==> src/rtl/cell_char_pkg.sv <==
// Shared types, default sizing and saturating-increment helper for the
// standard-cell ring-oscillator characterization controller.
package cell_char_pkg;

  typedef enum logic [1:0] {
    IDLE   = 2'd0,
    SETTLE = 2'd1,
    GATE   = 2'd2,
    DONE   = 2'd3
  } cc_state_t;

  localparam int N_CHAINS_DEF   = 4;
  localparam int SEL_W_DEF      = 2;
  localparam int CNT_W_DEF      = 16;
  localparam int WIN_W_DEF      = 16;
  localparam int SETTLE_CYC_DEF = 8;

  // Returns {ovf, next}: next stays at max and ovf flags the lost increment.
  function automatic logic [32:0] sat_inc(input logic [31:0] value,
                                          input logic [31:0] max);
    if (value >= max) return {1'b1, max};
    return {1'b0, value + 32'd1};
  endfunction

endpackage

==> src/rtl/cell_char_sync.sv <==
// Two-flop synchronizer for the selected ring-oscillator tap plus a history
// flop; rise_pulse marks a synchronized 0->1 transition.
module cell_char_sync (
  input  logic CK,
  input  logic RST,
  input  logic din,
  output logic rise_pulse
);

  logic q1;
  logic q2;
  logic hist;

  always_ff @(posedge CK) begin
    if (RST) begin
      q1   <= 1'b0;
      q2   <= 1'b0;
      hist <= 1'b0;
    end else begin
      q1   <= din;
      q2   <= q1;
      hist <= q2;
    end
  end

  assign rise_pulse = q2 & ~hist;

endmodule

==> src/rtl/cell_char_ctrl.sv <==
// Ring-oscillator characterization controller: selects one chain, settles it,
// counts its edges over a gate window. Optional CELL_CHAR_ACCUM_EN adds accum.
//
//   state  | meaning
//   IDLE   | waiting for start; result registers hold
//   SETTLE | chain enabled, synchronizer filling, no counting
//   GATE   | chain enabled, synchronized rising edges counted
//   DONE   | one-cycle done pulse, chain disabled
module cell_char_ctrl
  import cell_char_pkg::*;
#(
  parameter int N_CHAINS   = N_CHAINS_DEF,
  parameter int SEL_W      = SEL_W_DEF,
  parameter int CNT_W      = CNT_W_DEF,
  parameter int WIN_W      = WIN_W_DEF,
  parameter int SETTLE_CYC = SETTLE_CYC_DEF
) (
  input  logic                CK,
  input  logic                RST,
  input  logic                start,
  input  logic [SEL_W-1:0]    sel,
  input  logic [WIN_W-1:0]    win_len,
`ifdef CELL_CHAR_ACCUM_EN
  input  logic                accum,
`endif
  input  logic [N_CHAINS-1:0] ro_in,
  output logic [N_CHAINS-1:0] ro_en,
  output logic                busy,
  output logic                done,
  output logic [CNT_W-1:0]    count,
  output logic                ovf,
  output logic                err
);

  localparam logic [CNT_W-1:0] CNT_MAX = '1;

  cc_state_t        state;
  cc_state_t        state_nxt;
  logic [SEL_W-1:0] sel_q;
  logic [WIN_W-1:0] win_q;
  logic [WIN_W-1:0] tmr;
  logic             sel_bad;
  logic             keep_acc;
  logic             tmr_zero;
  logic             run;
  logic             ro_mux;
  logic             sync_in;
  logic             rise;
  logic [32:0]      inc_r;
  logic             unused_inc;

  assign sel_bad  = 32'(sel) >= 32'(N_CHAINS);
  assign tmr_zero = (tmr == '0);
  assign run      = (state == SETTLE) || (state == GATE);

`ifdef CELL_CHAR_ACCUM_EN
  assign keep_acc = accum;
`else
  assign keep_acc = 1'b0;
`endif

  // Only the latched tap is ever read, so unselected taps cannot leak X.
  always_comb begin
    ro_mux = 1'b0;
    for (int i = 0; i < N_CHAINS; i++) begin
      if (sel_q == SEL_W'(i)) ro_mux = ro_in[i];
    end
  end

  assign sync_in = run & ro_mux;

  cell_char_sync u_sync (
    .CK         (CK),
    .RST        (RST),
    .din        (sync_in),
    .rise_pulse (rise)
  );

  always_comb begin
    ro_en = '0;
    if (run) begin
      for (int i = 0; i < N_CHAINS; i++) begin
        ro_en[i] = (sel_q == SEL_W'(i));
      end
    end
  end

  assign busy = (state != IDLE);
  assign done = (state == DONE);

  always_ff @(posedge CK) begin
    if (RST) state <= IDLE;
    else     state <= state_nxt;
  end

  always_comb begin
    state_nxt = state;
    case (state)
      IDLE: begin
        if (start) begin
          if (sel_bad || (win_len == '0)) state_nxt = DONE;
          else                            state_nxt = SETTLE;
        end
      end
      SETTLE:  if (tmr_zero) state_nxt = GATE;
      GATE:    if (tmr_zero) state_nxt = DONE;
      DONE:    state_nxt = IDLE;
      default: state_nxt = IDLE;
    endcase
  end

  assign inc_r      = sat_inc(32'(count), 32'(CNT_MAX));
  assign unused_inc = &{1'b0, inc_r};

  always_ff @(posedge CK) begin
    if (RST) begin
      sel_q <= '0;
      win_q <= '0;
      tmr   <= '0;
      count <= '0;
      ovf   <= 1'b0;
      err   <= 1'b0;
    end else begin
      case (state)
        IDLE: begin
          if (start) begin
            sel_q <= sel;
            win_q <= win_len;
            tmr   <= WIN_W'(SETTLE_CYC - 1);
            err   <= sel_bad;
            if (!keep_acc) begin
              count <= '0;
              ovf   <= 1'b0;
            end
          end
        end
        SETTLE: begin
          if (tmr_zero) tmr <= win_q - WIN_W'(1);
          else          tmr <= tmr - WIN_W'(1);
        end
        GATE: begin
          tmr <= tmr - WIN_W'(1);
          if (rise) begin
            count <= inc_r[CNT_W-1:0];
            if (inc_r[32]) ovf <= 1'b1;
          end
        end
        default: ;
      endcase
    end
  end

endmodule

==> config.mk <==
export PLATFORM = asap7
export DESIGN_NAME = cell_char_ctrl
export DESIGN_NICKNAME = d
export VERILOG_FILES = /design/src/rtl/cell_char_pkg.sv /design/src/rtl/cell_char_sync.sv /design/src/rtl/cell_char_ctrl.sv
export SDC_FILE = /design/constraint.sdc
export NUM_CORES = 1
export LEC_CHECK = 0
export BUFFER_PORTS_ARGS = -buffer_cell BUFx2_ASAP7_75t_R
export CORE_UTILIZATION = 53
export CORNER = BC
export CTS_CLUSTER_DIAMETER = 30
export DETAILED_ROUTE_END_ITERATION = 10
export PLACE_DENSITY = 0.77
export SETUP_SLACK_MARGIN = 30.0
export SLEW_MARGIN = 15
export SYNTH_ARGS = -nofsm -noshare
export SYNTH_HDL_FRONTEND = slang
export SYNTH_SLANG_ARGS = --single-unit
==> constraint.sdc <==
# times in ps, capacitances in fF
create_clock -name CK -period 203 [get_ports CK]
set_input_delay 50.75 -clock CK [delete_from_list [all_inputs] [get_ports CK]]
set_output_delay 50.75 -clock CK [all_outputs]
set_load 2 [all_outputs]
==> asap7_excerpts/config.mk <==
# From asap7/config.mk (excerpt)
# A value set with ?= is a default, which the design's own settings replace.
export DONT_USE_CELLS          = *x1p*_ASAP7* *xp*_ASAP7*
export DONT_USE_CELLS          += SDF* ICG*
export IO_PLACER_H             ?= M4
export IO_PLACER_V             ?= M5
export MIN_ROUTING_LAYER       ?= M2
export MIN_CLK_ROUTING_LAYER   ?= M4
export MAX_ROUTING_LAYER       ?= M7
==> asap7_excerpts/tech.lef <==
# From asap7/lef/asap7_tech_1x_201209.lef (excerpt)
LAYER M2
  TYPE ROUTING ;
  DIRECTION HORIZONTAL ;
  WIDTH 0.018 ;
  PITCH 0.045 0.036 ;
END M2
LAYER M3
  TYPE ROUTING ;
  DIRECTION VERTICAL ;
  PITCH 0.036 ;
  WIDTH 0.018 ;
END M3
LAYER M4
  TYPE ROUTING ;
  DIRECTION HORIZONTAL ;
  PITCH 0.048 ;
  WIDTH 0.024 ;
END M4
LAYER M5
  TYPE ROUTING ;
  DIRECTION VERTICAL ;
  PITCH 0.048 ;
  WIDTH 0.024 ;
END M5
LAYER M6
  TYPE ROUTING ;
  DIRECTION HORIZONTAL ;
  PITCH 0.064 ;
  WIDTH 0.032 ;
END M6
LAYER M7
  TYPE ROUTING ;
  DIRECTION VERTICAL ;
  PITCH 0.064 ;
  WIDTH 0.032 ;
  TYPE ROUTING ;
  DIRECTION VERTICAL ;
END M7
# From asap7/lef/asap7sc7p5t_28_R_1x_220121a.lef (excerpt)
SITE asap7sc7p5t
  CLASS CORE ;
  SIZE 0.054 BY 0.270 ;
END asap7sc7p5t
==> asap7_excerpts/setRC.tcl <==
# From asap7/setRC.tcl (excerpt)
# Resistance in kohm and capacitance in fF, per um of wire. Final timing uses extracted values instead.
set_layer_rc -layer M2 -resistance 4.62311E-02 -capacitance 1.84542E-01
set_layer_rc -layer M3 -resistance 3.63251E-02 -capacitance 1.53955E-01
set_layer_rc -layer M4 -resistance 2.03083E-02 -capacitance 1.89434E-01
set_layer_rc -layer M5 -resistance 1.93005E-02 -capacitance 1.71593E-01
set_layer_rc -layer M6 -resistance 1.18619E-02 -capacitance 1.76146E-01
set_layer_rc -layer M7 -resistance 1.25311E-02 -capacitance 1.47030E-01
set_wire_rc -signal -resistance 3.23151E-02 -capacitance 1.73323E-01
set_wire_rc -clock -resistance 5.13971E-02 -capacitance 1.44549E-01
==> asap7_excerpts/cells.lib <==
/* An excerpt, not the whole library; the values are those that the flow read. It holds, for a
   selection of cell families, the type with the most total area after synthesis of run 1. Some
   cells of the worst setup path after layout of run 1 are included. Some of that path's arcs have
   their delay table, with only the index points near the path's slews and loads. Of an arc's
   conditions, only those that set its delay on the path are kept. Further tables are examples, with
   their first few index points only. All files have the units and conditions of the first. Other
   cells, attributes and tables are omitted. */
/* asap7/lib/NLDM/asap7sc7p5t_AO_RVT_FF_nldm_211120.lib.gz */
library (asap7sc7p5t_AO_RVT_FF_nldm_211120) {
  delay_model : table_lookup;
  capacitive_load_unit (1,ff);
  leakage_power_unit : "1pW";
  time_unit : "1ps";
  voltage_unit : "1V";
  nom_temperature : 0;
  nom_voltage : 0.77;
  operating_conditions (PVT_0P77V_0C) {
    process : 1;
    temperature : 0;
    voltage : 0.77;
  }
  cell (AO21x1_ASAP7_75t_R) {
    area : 0.08748;
    leakage_power () {
      value : 82.0151;
    }
    pin (Y) {
      direction : output;
      function : "(A1 * A2) + (B)";
      max_capacitance : 46.08;
    }
    pin (A1) {
      direction : input;
      capacitance : 0.620008;
      rise_capacitance : 0.620008;
      fall_capacitance : 0.611597;
    }
    pin (A2) {
      direction : input;
      capacitance : 0.634173;
      rise_capacitance : 0.634173;
      fall_capacitance : 0.634001;
    }
    pin (B) {
      direction : input;
      capacitance : 0.634463;
      rise_capacitance : 0.626818;
      fall_capacitance : 0.634463;
    }
  }
}
/* asap7/lib/NLDM/asap7sc7p5t_INVBUF_RVT_FF_nldm_220122.lib.gz */
library (asap7sc7p5t_INVBUF_RVT_FF_nldm_211120) {
  lu_table_template (delay_template_7x7_x1) {
    variable_1 : input_net_transition;
    variable_2 : total_output_net_capacitance;
  }
  cell (BUFx3_ASAP7_75t_R) {
    area : 0.08748;
    pin (Y) {
      direction : output;
      function : "A";
      max_capacitance : 92.16;
      timing () {
        related_pin : "A";
        timing_sense : positive_unate;
        timing_type : combinational;
        cell_rise (delay_template_7x7_x1) {
          index_1 ("5, 10, 20, 40");
          index_2 ("1.44, 2.88, 5.76");
          values ( \
            "11.5991, 13.2707, 16.1685", \
            "13.1278, 14.7776, 17.6644", \
            "15.8255, 17.495, 20.3944", \
            "19.397, 21.1285, 24.0605" \
          );
        }
      }
    }
    pin (A) {
      direction : input;
      capacitance : 0.693513;
      rise_capacitance : 0.693366;
      fall_capacitance : 0.693513;
    }
  }
  cell (INVx1_ASAP7_75t_R) {
    area : 0.04374;
    pin (Y) {
      direction : output;
      function : "!A";
      max_capacitance : 46.08;
      timing () {
        related_pin : "A";
        timing_sense : negative_unate;
        timing_type : combinational;
        cell_rise (delay_template_7x7_x1) {
          index_1 ("5, 10, 20");
          index_2 ("0.72, 1.44");
          values ( \
            "5.14806, 7.10554", \
            "6.61307, 8.77241", \
            "8.68634, 11.5546" \
          );
        }
      }
    }
    pin (A) {
      direction : input;
      capacitance : 0.683716;
      rise_capacitance : 0.683678;
      fall_capacitance : 0.683716;
    }
  }
}
/* asap7/lib/NLDM/asap7sc7p5t_OA_RVT_FF_nldm_211120.lib.gz */
library (asap7sc7p5t_OA_RVT_FF_nldm_211120) {
  cell (OA211x2_ASAP7_75t_R) {
    area : 0.11664;
    leakage_power () {
      value : 109.87;
    }
    pin (Y) {
      direction : output;
      function : "(A1 * B * C) + (A2 * B * C)";
      max_capacitance : 92.16;
    }
    pin (A1) {
      direction : input;
      capacitance : 0.541166;
      rise_capacitance : 0.536639;
      fall_capacitance : 0.541166;
    }
    pin (A2) {
      direction : input;
      capacitance : 0.570419;
      rise_capacitance : 0.570067;
      fall_capacitance : 0.570419;
    }
    pin (B) {
      direction : input;
      capacitance : 0.437017;
      rise_capacitance : 0.437017;
      fall_capacitance : 0.430291;
    }
    pin (C) {
      direction : input;
      capacitance : 0.447261;
      rise_capacitance : 0.447261;
      fall_capacitance : 0.439142;
    }
  }
}
/* asap7/lib/NLDM/asap7sc7p5t_SIMPLE_RVT_FF_nldm_211120.lib.gz */
library (asap7sc7p5t_SIMPLE_RVT_FF_nldm_250407) {
  lu_table_template (delay_template_7x7) {
    variable_1 : input_net_transition;
    variable_2 : total_output_net_capacitance;
  }
  power_lut_template (power_template_7x7) {
    variable_1 : input_transition_time;
    variable_2 : total_output_net_capacitance;
  }
  cell (NAND2x1_ASAP7_75t_R) {
    area : 0.08748;
    cell_leakage_power : 73.0228;
    leakage_power () {
      value : 73.0228;
    }
    pin (Y) {
      direction : output;
      function : "(!A) + (!B)";
      max_capacitance : 46.08;
      internal_power () {
        related_pin : "B";
        rise_power (power_template_7x7) {
          index_1 ("5, 10");
          index_2 ("0.72, 1.44");
          values ( \
            "0.258992, 0.283162", \
            "0.236216, 0.257186" \
          );
        }
      }
    }
    pin (A) {
      direction : input;
      capacitance : 1.07898;
      rise_capacitance : 1.07898;
      fall_capacitance : 1.04531;
    }
    pin (B) {
      direction : input;
      capacitance : 1.08055;
      rise_capacitance : 1.07894;
      fall_capacitance : 1.08055;
    }
  }
  cell (OR3x1_ASAP7_75t_R) {
    area : 0.08748;
    pin (Y) {
      direction : output;
      function : "(A) + (B) + (C)";
      max_capacitance : 46.08;
      timing () {
        related_pin : "A";
        timing_sense : positive_unate;
        timing_type : combinational;
        cell_fall (delay_template_7x7) {
          index_1 ("10, 20");
          index_2 ("0.72, 1.44");
          values ( \
            "19.2306, 21.7854", \
            "22.079, 24.6317" \
          );
        }
      }
    }
    pin (A) {
      direction : input;
      capacitance : 0.653695;
      rise_capacitance : 0.653695;
      fall_capacitance : 0.652467;
    }
    pin (B) {
      direction : input;
      capacitance : 0.613187;
      rise_capacitance : 0.60146;
      fall_capacitance : 0.613187;
    }
    pin (C) {
      direction : input;
      capacitance : 0.646268;
      rise_capacitance : 0.633163;
      fall_capacitance : 0.646268;
    }
  }
  cell (XNOR2x2_ASAP7_75t_R) {
    area : 0.16038;
    cell_leakage_power : 154.365;
    leakage_power () {
      value : 154.365;
    }
    pin (Y) {
      direction : output;
      function : "(A * B) + (!A * !B)";
      max_capacitance : 92.16;
      timing () {
        related_pin : "A";
        timing_sense : negative_unate;
        timing_type : combinational;
        when : "!B";
        cell_fall (delay_template_7x7) {
          index_1 ("5, 10");
          index_2 ("1.44, 2.88, 5.76");
          values ( \
            "24.3923, 26.9705, 31.2209", \
            "25.8455, 28.4222, 32.6686" \
          );
        }
      }
    }
    pin (A) {
      direction : input;
      capacitance : 1.08224;
      rise_capacitance : 1.07583;
      fall_capacitance : 1.08224;
    }
    pin (B) {
      direction : input;
      capacitance : 1.01434;
      rise_capacitance : 1.01434;
      fall_capacitance : 0.918217;
    }
  }
}
/* asap7/lib/NLDM/asap7sc7p5t_SEQ_RVT_FF_nldm_220123.lib */
library (asap7sc7p5t_SEQ_RVT_FF_nldm_220123) {
  lu_table_template (delay_template_7x7) {
    variable_1 : input_net_transition;
    variable_2 : total_output_net_capacitance;
  }
  power_lut_template (passive_power_template_7x1) {
    variable_1 : input_transition_time;
  }
  cell (DFFHQNx1_ASAP7_75t_R) {
    area : 0.2916;
    leakage_power () {
      value : 150.698;
    }
    pin (QN) {
      direction : output;
      function : "IQN";
      max_capacitance : 46.08;
      timing () {
        related_pin : "CLK";
        timing_sense : non_unate;
        timing_type : rising_edge;
        cell_rise (delay_template_7x7) {
          index_1 ("10, 20, 40");
          index_2 ("2.88, 5.76");
          values ( \
            "44.0722, 53.2093", \
            "46.6707, 55.7888", \
            "50.3807, 59.4977" \
          );
        }
      }
    }
    pin (CLK) {
      direction : input;
      capacitance : 0.52201;
      rise_capacitance : 0.517449;
      fall_capacitance : 0.52201;
      internal_power () {
        when : "(!D * !QN)";
        fall_power (passive_power_template_7x1) {
          index_1 ("5, 10, 20");
          values ( \
            "0.729938, 0.724046, 0.718802" \
          );
        }
      }
    }
    pin (D) {
      direction : input;
      capacitance : 0.62135;
      rise_capacitance : 0.62135;
      fall_capacitance : 0.619256;
    }
    ff (IQN,IQNN) {
      clocked_on : "CLK";
      next_state : "!D";
    }
  }
}
-- Cells and area after synthesis of run 1, for the excerpt's cell types
- instances and area (cell type ; number ; area (sq um)):
    DFFHQNx1 ; 56 ; 16.330
    NAND2x1 ; 44 ; 3.849
    OA211x2 ; 33 ; 3.849
    XNOR2x2 ; 17 ; 2.726
    AO21x1 ; 31 ; 2.712
    INVx1 ; 40 ; 1.750
    OR3x1 ; 14 ; 1.225
    BUFx3 ; 1 ; 0.087
    other types (27) ; 167 ; 18.692
    total ; 403 ; 51.220

-- Slew, load and delay along the final worst setup path of run 1
Loads are pin plus wire capacitance. Wire resistance can move a delay away from a plain table lookup.
- kind: reg-to-output
- launch clock arrival: 44.8 ps
- arc by arc (cell type ; pins ; edges ; wire delay to the input (ps) ; input transition (ps) ; output load (fF) ; arc delay (ps) ; arrival at the output (ps)):
    DFFHQNx1 ; CLK -> QN ; rise -> rise ; 0.0 ; 39.0 ; 3.97 ; 53.5 ; 98.3
    BUFx3 ; A -> Y ; rise -> rise ; 0.2 ; 32.8 ; 1.57 ; 18.2 ; 116.7
    XNOR2x2 ; A -> Y ; rise -> fall ; 0.2 ; 7.4 ; 2.09 ; 26.2 ; 143.2
    OR3x1 ; A -> Y ; fall -> fall ; 0.2 ; 10.4 ; 0.71 ; 19.3 ; 162.7
    INVx1 ; A -> Y ; fall -> rise ; 0.0 ; 9.1 ; 0.87 ; 6.8 ; 169.5
    BUFx3 ; A -> Y ; rise -> rise ; 0.1 ; 8.0 ; 2.24 ; 13.4 ; 182.9
- arrival time: 183.1 ps
- required time: 152.2 ps
- slack: -30.9 ps

==> flow_summary.json, run 1 <==
{
  "outcome": "finished with violations",
  "violations": "negative setup slack",
  "synth_xor_area_share_pct": 6.29,
  "firstDrtPassIters": 4,
  "drt-initial-drc-count": 112,
  "ys_seq_area_share_pct": 31.9,
  "start_util_pct": 53.9,
  "core_um2": 95.0,
  "finalWirelength_mm": 1.34,
  "ant_nets": 0,
  "grt_usage_pct": 10.5,
  "cts.htree.levels": 2,
  "die_w_um": 11.8,
  "synth_warnings": 1,
  "clock_latency_ps": 47,
  "use_m3_pct": 20.9,
  "hold_class": "input port to register",
  "grt_first_pass_wirelength_mm": 1.90,
  "avgSynthCellArea_um2": 0.127,
  "yosysMostFrequentCell": "DFFHQNx1",
  "route.vias.total": 4620,
  "clk_path_buf_depth": 2,
  "crit_arrival_ps": 183,
  "skew_ps": 5.26,
  "placed_area_um2": 60.4,
  "busiest_layer": "M2",
  "synthTopCellsByCount": "DFFHQNx1 (56), NAND2x1 (44), INVx1 (40), OA211x2 (33), AO21x1 (31)",
  "finalSetupViolations": 30,
  "yosysTopAreaCellShare_pct": 31.9,
  "clkTransAtPathRegs_ps": 41,
  "hold_viol_final": 0,
  "setup.worst_path.end_class": "output port",
  "fillers": 385,
  "drive_gt1_share_pct": 55.8,
  "cellPowerDensity_nw_per_um2": 30000,
  "grt_max_degree": 37,
  "fin_crit_ps": 234,
  "synthSimpleGateAreaFrac_pct": 27.6,
  "grtUsagem2_pct": 25.4,
  "ys_ff_latch": 56,
  "antenna_cells": 0,
  "power.leakage_nw": 56.5,
  "synth_fa_ha_area_share_pct": 0,
  "synthTopCellsByArea": "DFFHQNx1 (32%), NAND2x1 (7.5%), OA211x2 (7.5%)",
  "worstMarginPinSlew_ps": 66.0,
  "cts_tree": "built",
  "syn_inst": 403,
  "worstPathRequired_ps": 152,
  "cap_violations": 0,
  "syn_area_um2": 51.2,
  "areaGrowthSynthToFinish_pct": 37.7,
  "start_kind": "register",
  "slew_violations": 0,
  "timing.final.crit_share_pct": 115,
  "dp.cells": 553,
  "fmax_mhz": 4280,
  "synth_top_area_cell": "DFFHQNx1",
  "holdWs_ps": 21.6,
  "globalRouteOverflowTotal": 0,
  "synth_comb_area_leader": "simple AND/OR/NAND/NOR gates",
  "yosys_most_used_dff": "DFFHQNx1",
  "m4_usage_pct": 2.44,
  "path_max_fanout": 4,
  "syn-num-nets": 428,
  "cts_buffers": 5,
  "grt_pass1_vias": 3986,
  "ff_latch_area_um2": 16.4,
  "rsz0062_at_grt": "true",
  "power.total_mw": 2.12,
  "viasPerCell": 7.36,
  "crit_slowest_cell": "DFFHQNx1",
  "yosysUniqueCellTypes": 35,
  "drc": 0,
  "crit_chain": "BUFx3 > XNOR2x2 > OR3x1 > INVx1 > BUFx3",
  "cts-root-buf": "BUFx2",
  "port_buffers": 47,
  "finish.instance_area_um2": 70.5,
  "hpwl_um": 793,
  "fin_ws_ps": -30.9,
  "fin_tns_setup_ps": -245,
  "nNetsFinal": 580,
  "place_congestion": 0.554,
  "layoutNonFillerInstCount": 628,
  "num_rows": 36,
  "dieArea_um2": 140,
  "critPathKind": "register to output port",
  "wl_per_cell_um": 2.13,
  "cp_common_cell": "BUFx3",
  "multi_input_area_um2": 32.3,
  "die_y_um": 11.8,
  "async_reset_ff_share_pct": 0,
  "clock-sinks": 56,
  "io_pins": 49,
  "synth-compound-area-share_pct": 26.4,
  "hold_buffers": 0,
  "vdd_drop_max_uv": 11000,
  "cpPeakStageDelay_ps": 54,
  "slew_headroom_pct": 79.4
}
-- area by class of cell --
cell class,instances,area share [%]
clock inverter,3,0.393
tap,72,2.98
timing repair buffer,170,24.0
clock buffer,5,0.517
tie,1,0.0620
inverter,40,2.89
sequential,56,23.2
multi-input combinational,281,45.9
-- timing repair --
item / in CTS / in global routing
cloned: 3 / 3
setup endpoints to repair: 57 / 76
setup buffers: 38 / 23
pin swaps: 27 / 29
resized for setup: 71 / 35
-- per-layer routing --
layer | wire length [µm] | vias to the layer above
M7 | 0 | -
M6 | 0 | 0
M5 | 33 | 0
M4 | 157 | 49
M3 | 665 | 390
M2 | 480 | 2440
M1 | - | 1741
-- worst max-delay path, delay by kind of cell (launching register included) --
family | cells | cell delay, ps
XOR/XNOR | 1 | 26
buffers and inverters | 3 | 38
flip-flops | 1 | 54
AND/OR/NAND/NOR | 1 | 19
-- placed cells by master (no fill, tap or decap), types with 3 or more instances in the layout --
cell / netlist / routed
AND2x2: 15 / 10
AND2x4: 0 / 5
AND3x1: 16 / 16
AND4x1: 8 / 8
AND5x2: 3 / 5
AO21x1: 31 / 31
AO221x1: 7 / 7
AO32x1: 7 / 7
AOI21x1: 15 / 15
BUFx2: 21 / 30
BUFx3: 1 / 106
BUFx6f: 4 / 35
DFFHQNx1: 56 / 52
DFFHQNx2: 0 / 4
INVx1: 40 / 27
INVx2: 0 / 8
INVx3: 0 / 5
INVx5: 0 / 3
NAND2x1: 44 / 36
NAND2x2: 0 / 8
NOR2x1: 8 / 7
OA211x2: 33 / 33
OA21x2: 7 / 7
OA31x2: 4 / 4
OAI21x1: 6 / 6
OR2x2: 11 / 11
OR3x1: 14 / 14
OR3x4: 4 / 4
OR4x1: 6 / 4
OR4x2: 3 / 5
OR5x1: 5 / 5
XNOR2x2: 17 / 17
-- sequential cells by signal, summed over array words and instances, names as in the netlist --
name,count
state,2
tmr,16
win_q,16
u_sync.q2,1
count,16
u_sync.hist,1
ovf,1
u_sync.q1,1
sel_q,2
-- final timing paths --
path                    startpoint               endpoint  slack, ps  cells past startpoint
min reg2reg   u_sync.q1$_SDFF_PP0_   u_sync.q2$_SDFF_PP0_         37                      1
min                     win_len[9]  win_q[9]$_SDFFE_PP0P_         22                      2
max          state[0]$_SDFFE_PP0P_               ro_en[3]        -31                      5
max reg2reg  state[0]$_SDFFE_PP0P_   tmr[15]$_SDFFE_PP0P_        -11                      8
-- metrics by stage --
step / worst slack (ps) / util, %
5_1_grt: -36.6 / 74.2
3_3_place_gp: -5.80 / 63.5
2_1_floorplan: -13.1 / -
4_1_cts: -29.1 / 70.3
6_report: -30.9 / 74.2
3_5_place_dp: -7.13 / 63.5
-- cells by family after synthesis --
kind of cell    Yosys count
flops                    56
simple gates            144
other cells               1
xor+xnor                 20
buf+inv                  66
compound gates          116
-- report_power, final --
| part | internal [mW] | leakage (nW) | total, mW | switching, mW |
|---|---|---|---|---|
| registers | 0.538 | 9.28 | 0.601 | 0.0629 |
| clock network | 0.0472 | 0.429 | 0.195 | 0.148 |
| logic | 0.746 | 46.8 | 1.32 | 0.577 |
No activity file was read; power rests on OpenSTA's default activity.
==> inputs of run 2 (changes only) <==
==> constraint.sdc (replaced) <==
# times in ps, capacitances in fF
create_clock -name CK -period 203 [get_ports CK]
set_input_delay 30.45 -clock CK [delete_from_list [all_inputs] [get_ports CK]]
set_output_delay 30.45 -clock CK [all_outputs]
set_load 2 [all_outputs]
==> flow_summary.json, run 2 (same netlist as run 1, synthesis figures left out) <==
{
  "port_buffers": 47,
  "crit_arrival_ps": 183,
  "mostFrequentLayoutCells": "BUFx3 (72), DFFHQNx1 (51), BUFx2 (47)",
  "outcome": "finished with violations",
  "clock-sinks": 56,
  "clkTransAtPathRegs_ps": 37,
  "top_regs": "count: 16 flops, tmr: 16 flops, win_q: 16 flops",
  "fmax_mhz": 4680,
  "globalRouteOverflowTotal": 0,
  "layoutNonFillerInstCount": 607,
  "critPathKind": "register to output port",
  "cts-root-buf": "BUFx2",
  "cts_buffers": 5,
  "holdWs_ps": 2.92,
  "fillers": 429,
  "setup.worst_path.end_class": "output port",
  "reg2reg_from": "state[0]$_SDFFE_PP0P_",
  "start_util_pct": 53.9,
  "whs_path_depth": 2,
  "finalWirelength_mm": 1.26,
  "hold_viol_final": 0,
  "drc": 0,
  "ff_latch_area_um2": 16.4,
  "grt_first_pass_wirelength_mm": 1.87,
  "highest_layer": "M5",
  "vdd_drop_max_uv": 11200,
  "dieArea_um2": 140,
  "hpwl_um": 795,
  "rsz0062_at_grt": "true",
  "clk_path_buf_depth": 2,
  "multi_input_area_um2": 32.2,
  "timing.final.crit_share_pct": 105,
  "dp.cells": 547,
  "route.vias.total": 4402,
  "reg2regPathDepth": 8,
  "wl_per_cell_um": 2.07,
  "path_max_fanout": 4,
  "fin_tns_setup_ps": -63.8,
  "core_um2": 95.0,
  "die_y_um": 11.8,
  "grt_pass1_vias": 3999,
  "grt_usage_pct": 10.4,
  "dr_wl_m4_um": 151,
  "slew_violations": 0,
  "place_congestion": 0.568,
  "antenna_cells": 0,
  "final_common_cell": "BUFx3",
  "areaGrowthSynthToFinish_pct": 33.2,
  "fin_crit_ps": 214,
  "slew_headroom_pct": 79.0,
  "cts_tree": "built",
  "worstPathRequired_ps": 173,
  "hold_path_end": "win_q[14]$_SDFFE_PP0P_",
  "grt_max_degree": 37,
  "worstMarginPinSlew_ps": 67.1,
  "drt-initial-drc-count": 83,
  "regToRegEndpoint": "tmr[15]$_SDFFE_PP0P_",
  "ant_nets": 0,
  "nNetsFinal": 559,
  "holdCritStartpoint": "win_len[14]",
  "violations": "negative setup slack",
  "fin_ws_ps": -10.6,
  "viasPerCell": 7.25,
  "io_pins": 49,
  "drive_gt1_share_pct": 52.5,
  "firstDrtPassIters": 4,
  "cellPowerDensity_nw_per_um2": 31400,
  "wl_m2_um": 443,
  "die_w_um": 11.8,
  "finalSetupViolations": 15,
  "num_rows": 36,
  "hold_class": "input port to register",
  "power.leakage_nw": 52.2,
  "start_kind": "register",
  "clock_latency_ps": 46,
  "cts.htree.levels": 2,
  "cap_violations": 0,
  "regToRegSetupSlack_ps": -8,
  "skew_ps": 4.95,
  "dr_wl_m3_um": 627
}
-- run 2: how the worst max path moves through the flow --
stage	cells past startpoint	start	to
floorplan	8	count[1]$_SDFFE_PP0P_	count[0]$_SDFFE_PP0P_
global placement	6	tmr[0]$_SDFFE_PP0P_	tmr[3]$_SDFFE_PP0P_
detailed placement	6	tmr[0]$_SDFFE_PP0P_	tmr[3]$_SDFFE_PP0P_
CTS	5	state[1]$_SDFFE_PP0P_	ro_en[3]
global route	5	state[1]$_SDFFE_PP0P_	ro_en[3]
finish	5	state[1]$_SDFFE_PP0P_	ro_en[3]
-- run 2: repair_timing --
action | in CTS | in global routing
gates cloned | 6 | 1
endpoints found under the setup margin | 51 | 60
setup buffers | 31 | 13
gates resized for setup | 51 | 31
hold buffers | 1 | 0
endpoints found under the hold margin | 1 | 0
pin swaps | 29 | 16
-- run 2: layout make-up --
type,count,share of cell area [%]
flip-flops and latches,56,24.0
well taps,72,3.08
repair buffers,150,21.9
clock inverters,1,0.107
clock buffers,7,0.983
tie cells,1,0.0641
multi-input cells,280,47.1
inverters,40,2.73
-- run 2: worst max-delay path, cell delays in order, from the launching register on --
cell	delay, ps
DFFHQNx2	52
BUFx6f	17
XNOR2x2	27
OR3x1	20
INVx1	7
BUFx3	13
-- run 2: per-stage QoR --
stage | instance area (µm²) | utilization, % | worst slack, ps | power [mW]
3_5_place_dp | 59.8 | 63.0 | 2.27 | 1.62
5_1_grt | 68.2 | 71.8 | -16.2 | 2.19
6_report | 68.2 | 71.8 | -10.6 | 2.14
2_1_floorplan | 52.1 | - | -13.1 | 1.42
3_3_place_gp | 59.8 | 63.0 | 4.25 | 1.61
4_1_cts | 65.7 | 69.2 | -9.14 | 2.04
-- run 2: per-layer routing --
layer	up-vias	GRT usage, %
M1	1696	-
M3	364	21.1
M4	34	2.70
M6	0	0
M2	2308	24.3
M7	-	0
M5	0	2.71
-- run 2: where the power goes --
part | internal [mW] | leakage, nW | switching, mW
Sequential | 0.538 | 9.32 | 0.0642
Clock | 0.0768 | 0.538 | 0.136
Combinational | 0.751 | 42.3 | 0.577
Total | 1.37 | 52.2 | 0.777
==> inputs of run 3 (changes only) <==
==> constraint.sdc (replaced) <==
# times in ps, capacitances in fF
create_clock -name CK -period 203 [get_ports CK]
set_input_delay 10.15 -clock CK [delete_from_list [all_inputs] [get_ports CK]]
set_output_delay 10.15 -clock CK [all_outputs]
set_load 2 [all_outputs]
==> flow_summary.json, run 3 (same netlist as run 1, synthesis figures left out) <==
{
  "cellPowerDensity_nw_per_um2": 30500,
  "worstPathRequired_ps": 193,
  "wl_per_cell_um": 2.20,
  "clock_latency_ps": 46,
  "hold_class": "input port to register",
  "cap_violations": 0,
  "finalSetupViolations": 2,
  "grt_usage_pct": 10.6,
  "grt_first_pass_wirelength_mm": 1.94,
  "path_max_fanout": 4,
  "drt-initial-drc-count": 101,
  "skew_ps": 4.96,
  "clkTransAtPathRegs_ps": 37,
  "dieArea_um2": 140,
  "start_util_pct": 53.9,
  "slew_violations": 0,
  "drc": 0,
  "violations": "negative setup slack",
  "finalWirelength_mm": 1.43,
  "dr_wl_m4_um": 163,
  "hold_viol_final": 0,
  "cts.htree.levels": 2,
  "cts-root-buf": "BUFx2",
  "critPathKind": "register to output port",
  "setup.worst_path.end_class": "output port",
  "slew_headroom_pct": 77.4,
  "top_regs": "count: 16 flops, tmr: 16 flops, win_q: 16 flops",
  "areaGrowthSynthToFinish_pct": 40.5,
  "fmax_mhz": 4900,
  "vdd_drop_max_uv": 11500,
  "power.total_mw": 2.19,
  "place_congestion": 0.544,
  "viasPerCell": 7.46,
  "ant_nets": 0,
  "holdWs_ps": 3.64,
  "firstDrtPassIters": 4,
  "start_kind": "register",
  "rsz0062_at_grt": "true",
  "io_pins": 49,
  "grt_pass1_vias": 4177,
  "globalRouteOverflowTotal": 0,
  "grt_max_degree": 37,
  "nNetsFinal": 604,
  "crit_arrival_ps": 194,
  "die_y_um": 11.8,
  "hpwl_um": 777,
  "timing.final.crit_share_pct": 101,
  "worstMarginPinSlew_ps": 72.2,
  "port_buffers": 47,
  "clk_path_buf_depth": 2,
  "wl_m2_um": 486,
  "power.leakage_nw": 55.0,
  "cts_buffers": 5,
  "cts_tree": "built",
  "fin_ws_ps": -1.02,
  "core_um2": 95.0,
  "die_w_um": 11.8,
  "highest_layer": "M5",
  "mostFrequentLayoutCells": "BUFx3 (88), BUFx2 (87), DFFHQNx1 (52)",
  "drive_gt1_share_pct": 58.4,
  "num_rows": 36,
  "route.vias.total": 4856,
  "clock-sinks": 56,
  "antenna_cells": 0,
  "final_common_cell": "BUFx3",
  "outcome": "finished with violations",
  "dr_wl_m3_um": 750,
  "fin_crit_ps": 204
}
run 3: timing repair:
| item | 4_1_cts | 5_1_grt |
|---|---|---|
| endpoints found under the hold margin | 24 | 2 |
| gates resized for setup | 32 | 47 |
| pin swaps | 41 | 55 |
| setup endpoints to repair | 41 | 52 |
| setup buffers | 29 | 18 |
| cloned | 3 | 3 |
| hold buffers | 36 | 2 |
run 3: path summary, 6_finish.rpt:
path	from	end	slack [ps]	cells after the start
setup / recovery	state[1]$_SDFFE_PP0P_	ro_en[2]	-1	6
hold reg to reg	u_sync.q1$_SDFF_PP0_	u_sync.q2$_SDFF_PP0_	37	1
hold / removal	RST	tmr[4]$_SDFFE_PP0P_	4	4
setup reg to reg	state[1]$_SDFFE_PP0P_	tmr[15]$_SDFFE_PP0P_	-0.3	8
run 3: cell type report:
class,count,area (µm²)
clock buffer,6,0.437
clock inverter,1,0.0729
fill,359,23.0
inverter,40,1.82
multi-input combinational,281,33.4
sequential,56,16.4
tap,72,2.10
tie,1,0.0437
timing repair buffer,194,17.7
run 3: layer usage:
layer,GRT usage [%],up-vias
M4,2.76,41
M7,0,-
M5,2.11,0
M1,-,1786
M6,0,0
M2,25.1,2616
M3,21.5,413
run 3: report_power, final:
part	leakage, nW	switching, mW	total (mW)	internal, mW
clock network	0.310	0.134	0.177	0.0431
logic	45.4	0.623	1.41	0.791
registers	9.28	0.0637	0.601	0.537
run 3: critical path: stages, from the launching register on:
cell and delay (ps):
DFFHQNx2 51, BUFx6f 17, NAND2x1 10, BUFx3 18, NAND2x2 14, AND3x1 22, BUFx3 15
run 3: through the flow:
step / setup WS (ps) / area, µm² / utilization [%] / std cells / setup TNS (ps)
finish: -1.02 / 72.0 / 75.8 / 651 / -1.33
global route: -4.57 / 72.0 / 75.8 / 651 / -13.8
CTS: 5.12 / 67.6 / 71.2 / 628 / 0
detailed placement: -3.51 / 60.2 / 63.4 / 553 / -12.3
global placement: -1.89 / 60.2 / 63.4 / 553 / -5.47
floorplan: -13.1 / 52.1 / - / 403 / -209
